==> src/rtl/ebr_ramdp_par.sv <==
// Single-clock pseudo-dual-port EBR RAM with internal parity, post-reset init
// sequencer, write-first bypass, optional output register and parity-error counter.
module ebr_ramdp_par #(
  parameter int unsigned           DATA_WIDTH = 4,
  parameter int unsigned           ADDR_WIDTH = 4,
  parameter int unsigned           DEPTH      = 16,
  parameter int unsigned           OUT_REG    = 0,
  parameter logic [DATA_WIDTH-1:0] INIT_VALUE = '1
) (
  input  logic                  Clock,
  input  logic                  ResetN,
  input  logic                  WrEn,
  input  logic [ADDR_WIDTH-1:0] WrAddress,
  input  logic [DATA_WIDTH-1:0] Data,
  input  logic                  ParityInv,
  input  logic                  RdEn,
  input  logic [ADDR_WIDTH-1:0] RdAddress,
  output logic [DATA_WIDTH-1:0] Q,
  output logic                  QValid,
  output logic                  ParityErr,
  output logic [7:0]            ErrCount,
  output logic                  Busy
);

  localparam int unsigned WORD_WIDTH = DATA_WIDTH + 1;
  localparam int unsigned IDX_WIDTH  = (DEPTH > 1) ? $clog2(DEPTH) : 1;
  localparam logic [WORD_WIDTH-1:0] INIT_WORD = {^INIT_VALUE, INIT_VALUE};
  localparam logic [ADDR_WIDTH-1:0] LAST_ADDR = ADDR_WIDTH'(DEPTH - 1);

  typedef enum logic {ST_INIT, ST_READY} state_t;

  state_t                  state_q, state_d;
  logic [ADDR_WIDTH-1:0]   init_addr_q, init_addr_d;
  logic                    busy_q;

  logic [WORD_WIDTH-1:0]   mem [DEPTH];

  logic                    ready;
  logic                    wr_in_range, rd_in_range;
  logic                    wr_accept, rd_accept, rd_hit;
  logic [WORD_WIDTH-1:0]   wr_word, rd_word;
  logic                    mem_we;
  logic [ADDR_WIDTH-1:0]   mem_addr;
  logic [WORD_WIDTH-1:0]   mem_wdata;

  logic                    s1_valid;
  logic [WORD_WIDTH-1:0]   s1_word;
  logic                    chk_valid;
  logic [WORD_WIDTH-1:0]   chk_word;
  logic                    chk_err;

  // Init sequencer: walk every word once, then serve the ports.
  always_comb begin
    state_d     = state_q;
    init_addr_d = init_addr_q;
    case (state_q)
      ST_INIT: begin
        init_addr_d = init_addr_q + ADDR_WIDTH'(1);
        if (init_addr_q == LAST_ADDR) begin
          state_d     = ST_READY;
          init_addr_d = '0;
        end
      end
      ST_READY: ;
      default: begin
        state_d     = ST_INIT;
        init_addr_d = '0;
      end
    endcase
  end

  always_ff @(posedge Clock) begin
    if (!ResetN) begin
      state_q     <= ST_INIT;
      init_addr_q <= '0;
      busy_q      <= 1'b1;
    end else begin
      state_q     <= state_d;
      init_addr_q <= init_addr_d;
      busy_q      <= (state_d == ST_INIT);
    end
  end

  assign Busy = busy_q;

  // Port qualification and the shared write port (sequencer has priority).
  always_comb begin
    ready       = (state_q == ST_READY);
    wr_in_range = (32'(WrAddress) < DEPTH);
    rd_in_range = (32'(RdAddress) < DEPTH);
    wr_accept   = ready && WrEn && wr_in_range;
    rd_accept   = ready && RdEn;
    wr_word     = {(^Data) ^ ParityInv, Data};
    mem_we      = wr_accept;
    mem_addr    = WrAddress;
    mem_wdata   = wr_word;
    if (state_q == ST_INIT) begin
      mem_we    = 1'b1;
      mem_addr  = init_addr_q;
      mem_wdata = INIT_WORD;
    end
  end

  always_ff @(posedge Clock) begin
    if (ResetN && mem_we) begin
      mem[IDX_WIDTH'(mem_addr)] <= mem_wdata;
    end
  end

  // Write-first: a same-address write in this cycle overrides the stored word.
  always_comb begin
    rd_hit  = wr_accept && (RdAddress == WrAddress);
    rd_word = '0;
    if (rd_hit) begin
      rd_word = wr_word;
    end else if (rd_in_range) begin
      rd_word = mem[IDX_WIDTH'(RdAddress)];
    end
  end

  always_ff @(posedge Clock) begin
    if (!ResetN) begin
      s1_valid <= 1'b0;
      s1_word  <= '0;
    end else begin
      s1_valid <= rd_accept;
      if (rd_accept) begin
        s1_word <= rd_word;
      end
    end
  end

  generate
    if (OUT_REG != 0) begin : g_out_reg
      logic                  s2_valid;
      logic [WORD_WIDTH-1:0] s2_word;

      always_ff @(posedge Clock) begin
        if (!ResetN) begin
          s2_valid <= 1'b0;
          s2_word  <= '0;
        end else begin
          s2_valid <= s1_valid;
          if (s1_valid) begin
            s2_word <= s1_word;
          end
        end
      end

      assign chk_valid = s2_valid;
      assign chk_word  = s2_word;
    end else begin : g_no_out_reg
      assign chk_valid = s1_valid;
      assign chk_word  = s1_word;
    end
  endgenerate

  assign chk_err = chk_word[DATA_WIDTH] ^ (^chk_word[DATA_WIDTH-1:0]);

  // Output register with parity check and saturating error counter.
  always_ff @(posedge Clock) begin
    if (!ResetN) begin
      Q         <= '0;
      QValid    <= 1'b0;
      ParityErr <= 1'b0;
      ErrCount  <= '0;
    end else begin
      QValid    <= chk_valid;
      ParityErr <= chk_valid && chk_err;
      if (chk_valid) begin
        Q <= chk_word[DATA_WIDTH-1:0];
      end
      if (chk_valid && chk_err && (ErrCount != 8'hFF)) begin
        ErrCount <= ErrCount + 8'd1;
      end
    end
  end

endmodule
==> config.mk <==
export PLATFORM = ihp-sg13g2
export DESIGN_NAME = ebr_ramdp_par
export DESIGN_NICKNAME = d
export VERILOG_FILES = /design/src/rtl/ebr_ramdp_par.sv
export SDC_FILE = /design/constraint.sdc
export NUM_CORES = 1
export LEC_CHECK = 0
export BUFFER_PORTS_ARGS = -buffer_cell sg13g2_buf_2
export CORE_MARGIN = 20
export CORE_UTILIZATION = 37
export DETAILED_ROUTE_END_ITERATION = 10
export PLACE_DENSITY = 0.54
export SLEW_MARGIN = 20
export SYNTH_ARGS = -nofsm -noshare
export SYNTH_HDL_FRONTEND = slang
export SYNTH_SLANG_ARGS = --single-unit
==> constraint.sdc <==
create_clock -name Clock -period 1.1 [get_ports Clock]
set_input_delay 0.165 -clock Clock [delete_from_list [all_inputs] [get_ports Clock]]
set_output_delay 0.165 -clock Clock [all_outputs]
set_load 0.01 [all_outputs]
==> impl_metrics.env, run 1 <==
export IMPL_outcome="finished, violations left"
export IMPL_violations="fanout limit, setup timing"
export IMPL_setup_ws_ps=-117
export IMPL_maxCapViolations=0
export IMPL_slew_headroom=0.910
export IMPL_drt_pass1_iterations=4
export IMPL_placedCellCount=566
export IMPL_cp_max_fo=5
export IMPL_end_kind="flip-flop"
export IMPL_hold_path_depth=2
export IMPL_fmax_mhz=822
export IMPL_hold_path_class="input port to flip-flop"
export IMPL_path_cells="buf_8 > mux2_1 > xor2_1 > nor4_2 > nand2_2 > o21ai_1 > a21o_1"
export IMPL_avgSynthCellArea_um2=24.0
export IMPL_grt_max_degree=17
export IMPL_grt_pass1_vias=3651
export IMPL_core_area_um2=24600
export IMPL_grt_overflow=0
export IMPL_stdcell_count=615
export IMPL_rsz0062_at_grt="true"
export IMPL_required_ps=1280
export IMPL_initial_core_util=0.381
export IMPL_drtIter0Drc=95
export IMPL_wire_per_inst_um=26.8
export IMPL_die_w_um=199
export IMPL_n_antenna_cell=0
export IMPL_drive_gt1_frac=0.180
export IMPL_clk_latency_ps=300
export IMPL_cts_buffers=17
export IMPL_reg2regPathDepth=7
export IMPL_synthFlopType="dfrbpq_1"
export IMPL_via_per_inst=5.36
export IMPL_vias=3299
export IMPL_ys_ff_latch=106
export IMPL_path_class="flip-flop to flip-flop"
export IMPL_slew_viol_final=0
export IMPL_critPathMaxStageDelay_ps=220
export IMPL_slowest_stage="dfrbpq_2"
export IMPL_netlist_instances=391
export IMPL_seq_area_frac_synth=0.553
export IMPL_hold_viol=0
export IMPL_die_y_um=199
export IMPL_start_kind="flip-flop"
export IMPL_grt_pass1_wl_um=25100
export IMPL_yosysWarningCount=1
export IMPL_clk_pin_slew_ps=30
export IMPL_rrSetupSlack_ps=-120
export IMPL_synth_top_area_frac=0.553
export IMPL_final_common_cell="tiehi"
export IMPL_hold_start="RdEn"
export IMPL_mappedNetlistArea_um2=9390
export IMPL_p_total_mw=9.77
export IMPL_final_nets=619
export IMPL_synth_top_cells_by_area="dfrbpq_1 (55%), mux2_1 (16%), mux4_1 (10%)"
export IMPL_cp_arrival_ps=1400
export IMPL_die_area_um2=39700
export IMPL_drv_fanout=1
export IMPL_grt_use_total=0.0578
export IMPL_drtAntennaViolNets=0
export IMPL_post_route_drc_count=0
export IMPL_io_pins=32
export IMPL_fin_crit_sh=1.11
export IMPL_synth_top_cell_by_area="dfrbpq_1"
export IMPL_skew_ps=7.73
export IMPL_cts_tree="done"
export IMPL_setup_violations=75
export IMPL_wl_um=16500
export IMPL_htreeDepth=4
export IMPL_r2r_start="ready"
export IMPL_synth_cell_types=31
export IMPL_place_gp_congestion=0.461
export IMPL_ir_worst_vdd_uv=14200
export IMPL_root_buffer="buf_8"
export IMPL_power_density_nw_per_um2=808
export IMPL_final_cell_mix="tiehi (106), dfrbpq_1 (105), mux2_1 (83), buf_1 (55), buf_2 (43)"
export IMPL_area_delta_synth_final_pct=28.9
export IMPL_min_to="chk_valid"
export IMPL_ctsHoldBuffers=0
export IMPL_antenna_found_initial=0
export IMPL_hpwl_um=12700
export IMPL_worst_pin_slew_ps=226
export IMPL_tap_cells=0
export IMPL_clock_sinks=106
export IMPL_clock_path_buffers=2
export IMPL_leakage_nw=866
export IMPL_rr_endpoint="chk_word[0]"
export IMPL_finalWorstPathRequiredPeriod_ps=1220
export IMPL_fp_row_count=41
export IMPL_port_buffers=31
## repair_timing
item,4_1_cts,5_1_grt
hold endpoints to repair,0,0
resized for setup,7,5
setup buffers,15,2
pin swaps,15,15
endpoints found under the setup margin,87,92
## worst max-delay path, delay by kind of cell (launching register included)
kind | cells | cell delay, ps
simple gates | 2 | 300
flops | 1 | 220
compound gates | 2 | 220
mux | 1 | 160
xor+xnor | 1 | 110
buf+inv | 1 | 90
## cell usage after synthesis, types with 2 or more instances
master and instances:
a21o_1 4, a21oi_1 8, a22oi_1 2, and2_1 14, and3_1 2, and4_1 2, buf_1 24, buf_2 5
buf_4 2, dfrbpq_1 106, inv_1 9, mux2_1 84, mux4_1 25, nand2_1 19, nand2_2 5, nand2b_1 13
nand3_1 7, nand4_1 8, nor2_1 5, nor2b_1 2, nor2b_2 5, o21ai_1 11, or2_1 2, xnor2_1 16
xor2_1 5
## state kept, by name, indices dropped and copies added (netlist names)
signal and flops:
mem 80, ErrCount 8, chk_word 5, Q 4
init_addr_q 4, Busy 1, ParityErr 1, QValid 1
chk_valid 1, ready 1
## stage by stage
step	utilization	hold slack (ps)	instance area (um2)	setup slack [ps]	setup TNS (ps)
after CTS	0.489	63.2	12100	-102	-3240
after global routing	0.491	45.0	12100	-211	-11000
after floorplan	-	291	10200	-0.995	-0.995
after global placement	0.447	295	11000	-116	-3650
final	0.491	70.4	12100	-117	-3680
after detailed placement	0.447	295	11000	-124	-4550
## routing by layer
layer   track usage  wire length (um)  vias up
Metal2        0.138              8850     1456
Metal1            -                 -     1825
Metal3       0.0972              7500       18
Metal4            0               141        0
Metal5            0                 0        -
## cell type report
cell class | count | area [um2]
timing repair buffer | 119 | 1350
inverter | 9 | 50.8
fill | 1375 | 12500
clock inverter | 6 | 32.7
multi-input combinational | 243 | 3880
tie | 106 | 769
sequential | 106 | 5190
clock buffer | 26 | 815
## report_power, final
group / switching, mW / internal, mW
Clock: 1.15 / 2.29
Combinational: 0.266 / 0.410
Sequential: 0.107 / 5.55
Total: 1.52 / 8.24
## worst max-delay path by stage
stage / end / from / slack (ps)
global placement: mem[13][1] / ready / -120
CTS: chk_word[0] / ready / -100
finish: chk_word[0] / ready / -120
floorplan: chk_word[4] / RdAddress[2] / -1
detailed placement: chk_word[0] / ready / -120
global route: chk_word[0] / ready / -210
## cell families after synthesis
group | synth area share
XOR/XNOR | 0.0325
other | 0.000773
buffers and inverters | 0.0342
multiplexers | 0.264
AND/OR/NAND/NOR | 0.0878
flip-flops | 0.553
AO/OA/AOI/OAI | 0.0276
(Power assumes the default switching activity.)
==> run 2, diff against run 1 <==
Settings changed: CORE_UTILIZATION 37 to 50, GPL_ROUTABILITY_DRIVEN from default to 0, PLACE_DENSITY 0.54 to 0.71.
==> impl_metrics.env, run 2 (synthesis results as in run 1) <==
export IMPL_rsz0062_at_grt="true"
export IMPL_setup_violations=86
export IMPL_fmax_mhz=811
export IMPL_cts_buffers=17
export IMPL_tap_cells=0
export IMPL_grt_pass1_wl_um=25100
export IMPL_grt_pass1_vias=3641
export IMPL_maxCapViolations=0
export IMPL_hold_viol=0
export IMPL_die_area_um2=31300
export IMPL_finish_utilization=0.647
export IMPL_placedCellCount=571
export IMPL_drtAntennaViolNets=0
export IMPL_root_buffer="buf_4"
export IMPL_post_route_drc_count=0
export IMPL_drt_pass1_iterations=4
export IMPL_pwr_share_clk=0.244
export IMPL_outcome="finished, violations left"
export IMPL_slew_headroom=0.921
export IMPL_wire_per_inst_um=26.5
export IMPL_grtUsagemetal3=0.113
export IMPL_slowest_stage="dfrbpq_2"
export IMPL_preCtsSetupSlack_ps=-97.2
export IMPL_violations="fanout limit, setup timing"
export IMPL_vias=3414
export IMPL_fp_row_count=35
export IMPL_switching_share=0.156
export IMPL_core_area_um2=18100
export IMPL_hpwl_um=12200
export IMPL_p_seq_frac=0.674
export IMPL_p_comb_frac=0.082
export IMPL_ff_latch_area_um2=5200
export IMPL_largest_register="mem"
export IMPL_critPathMaxStageDelay_ps=220
export IMPL_path_class="flip-flop to flip-flop"
export IMPL_port_buffers=31
export IMPL_clock_sinks=106
export IMPL_grt_max_degree=17
export IMPL_wl_um=16200
export IMPL_grt_overflow=0
export IMPL_ctsHoldBuffers=0
export IMPL_p_sw_mw=1.31
export IMPL_crit_family="simple AND/OR/NAND/NOR gates"
export IMPL_initial_core_util=0.519
export IMPL_fin_crit_sh=1.12
export IMPL_leakage_nw=485
export IMPL_slew_viol_final=0
export IMPL_grt_use_total=0.0720
export IMPL_cellInternalPower_mw=7.07
export IMPL_use_metal2=0.183
export IMPL_r2r_start="ready"
export IMPL_nFillCells=818
export IMPL_finalWorstPathRequiredPeriod_ps=1230
export IMPL_largest_register_ffs=80
export IMPL_area_delta_synth_final_pct=24.7
export IMPL_clock_path_buffers=2
export IMPL_hold_path_class="input port to flip-flop"
export IMPL_grt_util_metal4=0
export IMPL_final_common_cell="tiehi"
export IMPL_required_ps=1330
export IMPL_end_kind="flip-flop"
export IMPL_p_total_mw=8.38
export IMPL_htreeDepth=4
export IMPL_crit_buf_inv=1
export IMPL_cp_arrival_ps=1460
export IMPL_path_cells="buf_8 > mux2_1 > xor2_1 > nor4_2 > nand2_2 > o21ai_1 > a21o_1"
export IMPL_final_cell_mix="tiehi (106), dfrbpq_1 (104), mux2_1 (83), buf_1 (51), buf_2 (47)"
export IMPL_n_antenna_cell=0
export IMPL_setup_ws_ps=-134
export IMPL_start_kind="flip-flop"
export IMPL_multi_input_area_um2=3880
export IMPL_final_nets=624
export IMPL_power_density_nw_per_um2=716
export IMPL_top_usage_layer="Metal2"
export IMPL_skew_ps=4.50
export IMPL_clk_latency_ps=340
export IMPL_ir_worst_vdd_uv=15300
export IMPL_cts_tree="done"
export IMPL_drive_gt1_frac=0.183
export IMPL_io_pins=32
export IMPL_drtIter0Drc=145
export IMPL_die_w_um=177
export IMPL_worst_pin_slew_ps=197
export IMPL_cp_max_fo=5
export IMPL_via_per_inst=5.59
export IMPL_die_y_um=177
export IMPL_antenna_found_initial=0
export IMPL_drv_fanout=1
export IMPL_crit_start="ready"
export IMPL_clk_pin_slew_ps=40
export IMPL_stdcell_count=611
export IMPL_hold_start="ResetN"
[run 2: cell count changes in the layout (fill, tap and decap cells not counted), moves of 2 or more]
cell	previous run	this run
buf_2	43	47
buf_8	22	35
buf_4	9	7
buf_16	16	1
buf_1	55	51
[run 2: power by group through the flow]
stage	combinational, mW	sequential [mW]	clock, mW
6_report	0.689	5.65	2.04
5_1_grt	0.743	5.66	2.21
4_1_cts	0.679	5.65	2.08
3_5_place_dp	0.653	5.71	0
3_3_place_gp	0.644	5.70	0
2_1_floorplan	0.496	5.66	0
[run 2: metrics by stage]
step,cell area (um2),hold slack (ps),TNS (ps)
after floorplan,10200,291,-0.995
after global placement,11000,293,-3310
after detailed placement,11000,299,-4230
after CTS,11600,12.2,-3730
after global routing,11700,16.9,-12640
final,11700,29.2,-6470
[run 2: final timing paths]
kind,cells past startpoint,slack [ps],endpoint
hold reg to reg,2,310,Q[3]
setup reg to reg,7,-130,chk_word[1]
setup / recovery,7,-130,chk_word[1]
hold / removal,2,30,Busy
[run 2: area by class of cell]
class,instances,area share
clock inverter,6,0.00279
inverter,9,0.00434
sequential,106,0.444
tie,106,0.0657
multi-input combinational,243,0.332
clock buffer,17,0.0335
timing repair buffer,124,0.118
[run 2: per-layer routing]
metal	wire length, um	part of all wire
Metal5	0	0
Metal3	7220	0.45
Metal4	229	0.014
Metal2	8730	0.54
[run 2: what timing repair did]
action                                  CTS  global route
endpoints found under the setup margin   80            93
endpoints found under the hold margin     0             0
gates resized for setup                   8            12
setup buffers                            11             7
pin swaps                                 9            12
[run 2: worst reg2reg max path: stages (launching register included)]
cell and delay, ps:
dfrbpq_2 220, buf_8 90, mux2_1 170, xor2_1 120, nor4_2 180, nand2_2 130, o21ai_1 120, a21o_1 90
==> run 3, diff against run 2 <==
Settings changed: CORE_UTILIZATION 50 to 47, PLACE_DENSITY 0.71 to 0.64.
Clock period 1.1 ns to 1.5 ns, I/O delays scaled along.
==> impl_metrics.env, run 3 (synthesis results as in run 1) <==
export IMPL_tap_cells=0
export IMPL_grt_overflow=0
export IMPL_r2r_start="init_addr_q[0]"
export IMPL_nFillCells=963
export IMPL_fp_row_count=36
export IMPL_grt_max_degree=17
export IMPL_n_antenna_cell=0
export IMPL_start_kind="flip-flop"
export IMPL_ff_latch_area_um2=5190
export IMPL_area_delta_synth_final_pct=19.4
export IMPL_die_w_um=181
export IMPL_ctsHoldBuffers=0
export IMPL_pwr_share_clk=0.344
export IMPL_p_comb_frac=0.064
export IMPL_p_sw_mw=1.07
export IMPL_grt_pass1_wl_um=24000
export IMPL_rr_endpoint="mem[11][1]"
export IMPL_clk_pin_slew_ps=30
export IMPL_via_per_inst=5.68
export IMPL_fin_hold_ws_ps=144
export IMPL_cellInternalPower_mw=5.95
export IMPL_clock_sinks=106
export IMPL_p_seq_frac=0.592
export IMPL_clk_latency_ps=300
export IMPL_initial_core_util=0.489
export IMPL_postCtsResizedCells=0
export IMPL_die_y_um=181
export IMPL_clock_path_buffers=2
export IMPL_final_nets=561
export IMPL_rsz0062_at_grt="false"
export IMPL_crit_start="init_addr_q[0]"
export IMPL_drt_pass1_iterations=4
export IMPL_fin_crit_sh=0.919
export IMPL_placed_cell_area_um2=10400
export IMPL_outcome="finished, violations left"
export IMPL_leakage_nw=573
export IMPL_vias=3112
export IMPL_rrSetupSlack_ps=120
export IMPL_drv_fanout=1
export IMPL_die_area_um2=32900
export IMPL_stdcell_area_um2=11200
export IMPL_end_kind="flip-flop"
export IMPL_hold_viol=0
export IMPL_cts_setup_buffers=0
export IMPL_largest_register="mem"
export IMPL_finalWorstPathRequiredPeriod_ps=1380
export IMPL_core_area_um2=19200
export IMPL_hpwl_um=11800
export IMPL_slew_headroom=0.877
export IMPL_post_route_drc_count=0
export IMPL_antenna_found_initial=0
export IMPL_worst_pin_slew_ps=309
export IMPL_htreeDepth=4
export IMPL_violations="fanout limit"
export IMPL_multi_input_area_um2=3860
export IMPL_drive_gt1_frac=0.122
export IMPL_setup_violations=0
export IMPL_power_density_nw_per_um2=626
export IMPL_hold_path_class="input port to flip-flop"
export IMPL_fmax_mhz=725
export IMPL_reg2regPathDepth=5
export IMPL_ir_worst_vdd_uv=10000
export IMPL_required_ps=1680
export IMPL_wl_um=15300
export IMPL_io_pins=32
export IMPL_wire_per_inst_um=27.9
export IMPL_crit_path_end="mem[11][1]"
export IMPL_cp_arrival_ps=1560
export IMPL_finish_utilization=0.583
export IMPL_switching_share=0.152
export IMPL_cts_tree="done"
export IMPL_cp_max_fo=6
export IMPL_grt_pass1_vias=3467
export IMPL_slew_viol_final=0
export IMPL_hold_path_depth=2
export IMPL_final_cell_mix="dfrbpq_1 (106), tiehi (106), mux2_1 (84), buf_2 (34), mux4_1 (25)"
export IMPL_largest_register_ffs=80
export IMPL_maxCapViolations=0
export IMPL_drtIter0Drc=119
export IMPL_root_buffer="buf_8"
export IMPL_drtAntennaViolNets=0
export IMPL_setup_tns_ps=0
export IMPL_cts_buffers=17
export IMPL_path_class="flip-flop to flip-flop"
export IMPL_port_buffers=31
export IMPL_skew_ps=8.98
export IMPL_grt_use_total=0.0655
-- run 3: cell types whose count changed in the layout (fill, tap and decap cells not counted), moves of 2 or more --
cell / change
buf_8: -32
buf_1: -27
buf_16: +15
buf_2: -13
buf_4: -6
dfrbpq_1: +2
dfrbpq_2: -2
-- run 3: power groups by stage --
stage	clock network [mW]	logic [mW]	registers (mW)
6_report	2.41	0.449	4.15
5_1_grt	2.57	0.489	4.17
4_1_cts	2.46	0.450	4.15
3_5_place_dp	0	0.446	4.19
3_3_place_gp	0	0.443	4.18
2_1_floorplan	0	0.363	4.15
-- run 3: stage by stage --
step	setup slack, ps	power, mW	cells
floorplan	276	4.51	496
global placement	169	4.63	525
detailed placement	149	4.63	525
CTS	110	7.06	548
global route	27.1	7.23	548
finish	121	7.01	548
-- run 3: how the worst min path moves through the flow --
stage | from | to | slack, ps
6_report | RdEn | chk_valid | 140
3_3_place_gp | chk_valid | QValid | 280
2_1_floorplan | chk_word[3] | Q[3] | 290
4_1_cts | RdEn | chk_valid | 130
3_5_place_dp | chk_valid | QValid | 280
5_1_grt | RdEn | chk_valid | 130
-- run 3: routing by layer --
metal / routed length (um) / vias up / global-route usage
Metal2: 7960 / 1381 / 0.157
Metal1: - / 1701 / -
Metal5: 0 / - / 0
Metal4: 187 / 0 / 0
Metal3: 7160 / 30 / 0.110
-- run 3: layout make-up --
type | instances | share of cell area
multi-input combinational | 243 | 0.345
clock buffer | 17 | 0.0669
sequential | 106 | 0.464
inverter | 9 | 0.00437
clock inverter | 6 | 0.00292
tie | 106 | 0.0687
timing repair buffer | 61 | 0.0486
-- run 3: critical path, cell delays in order, from the launching register on --
cell	delay, ps
dfrbpq_1	250
nor2b_1	210
o21ai_1	140
nand2b_1	160
nand2b_1	300
mux2_1	200
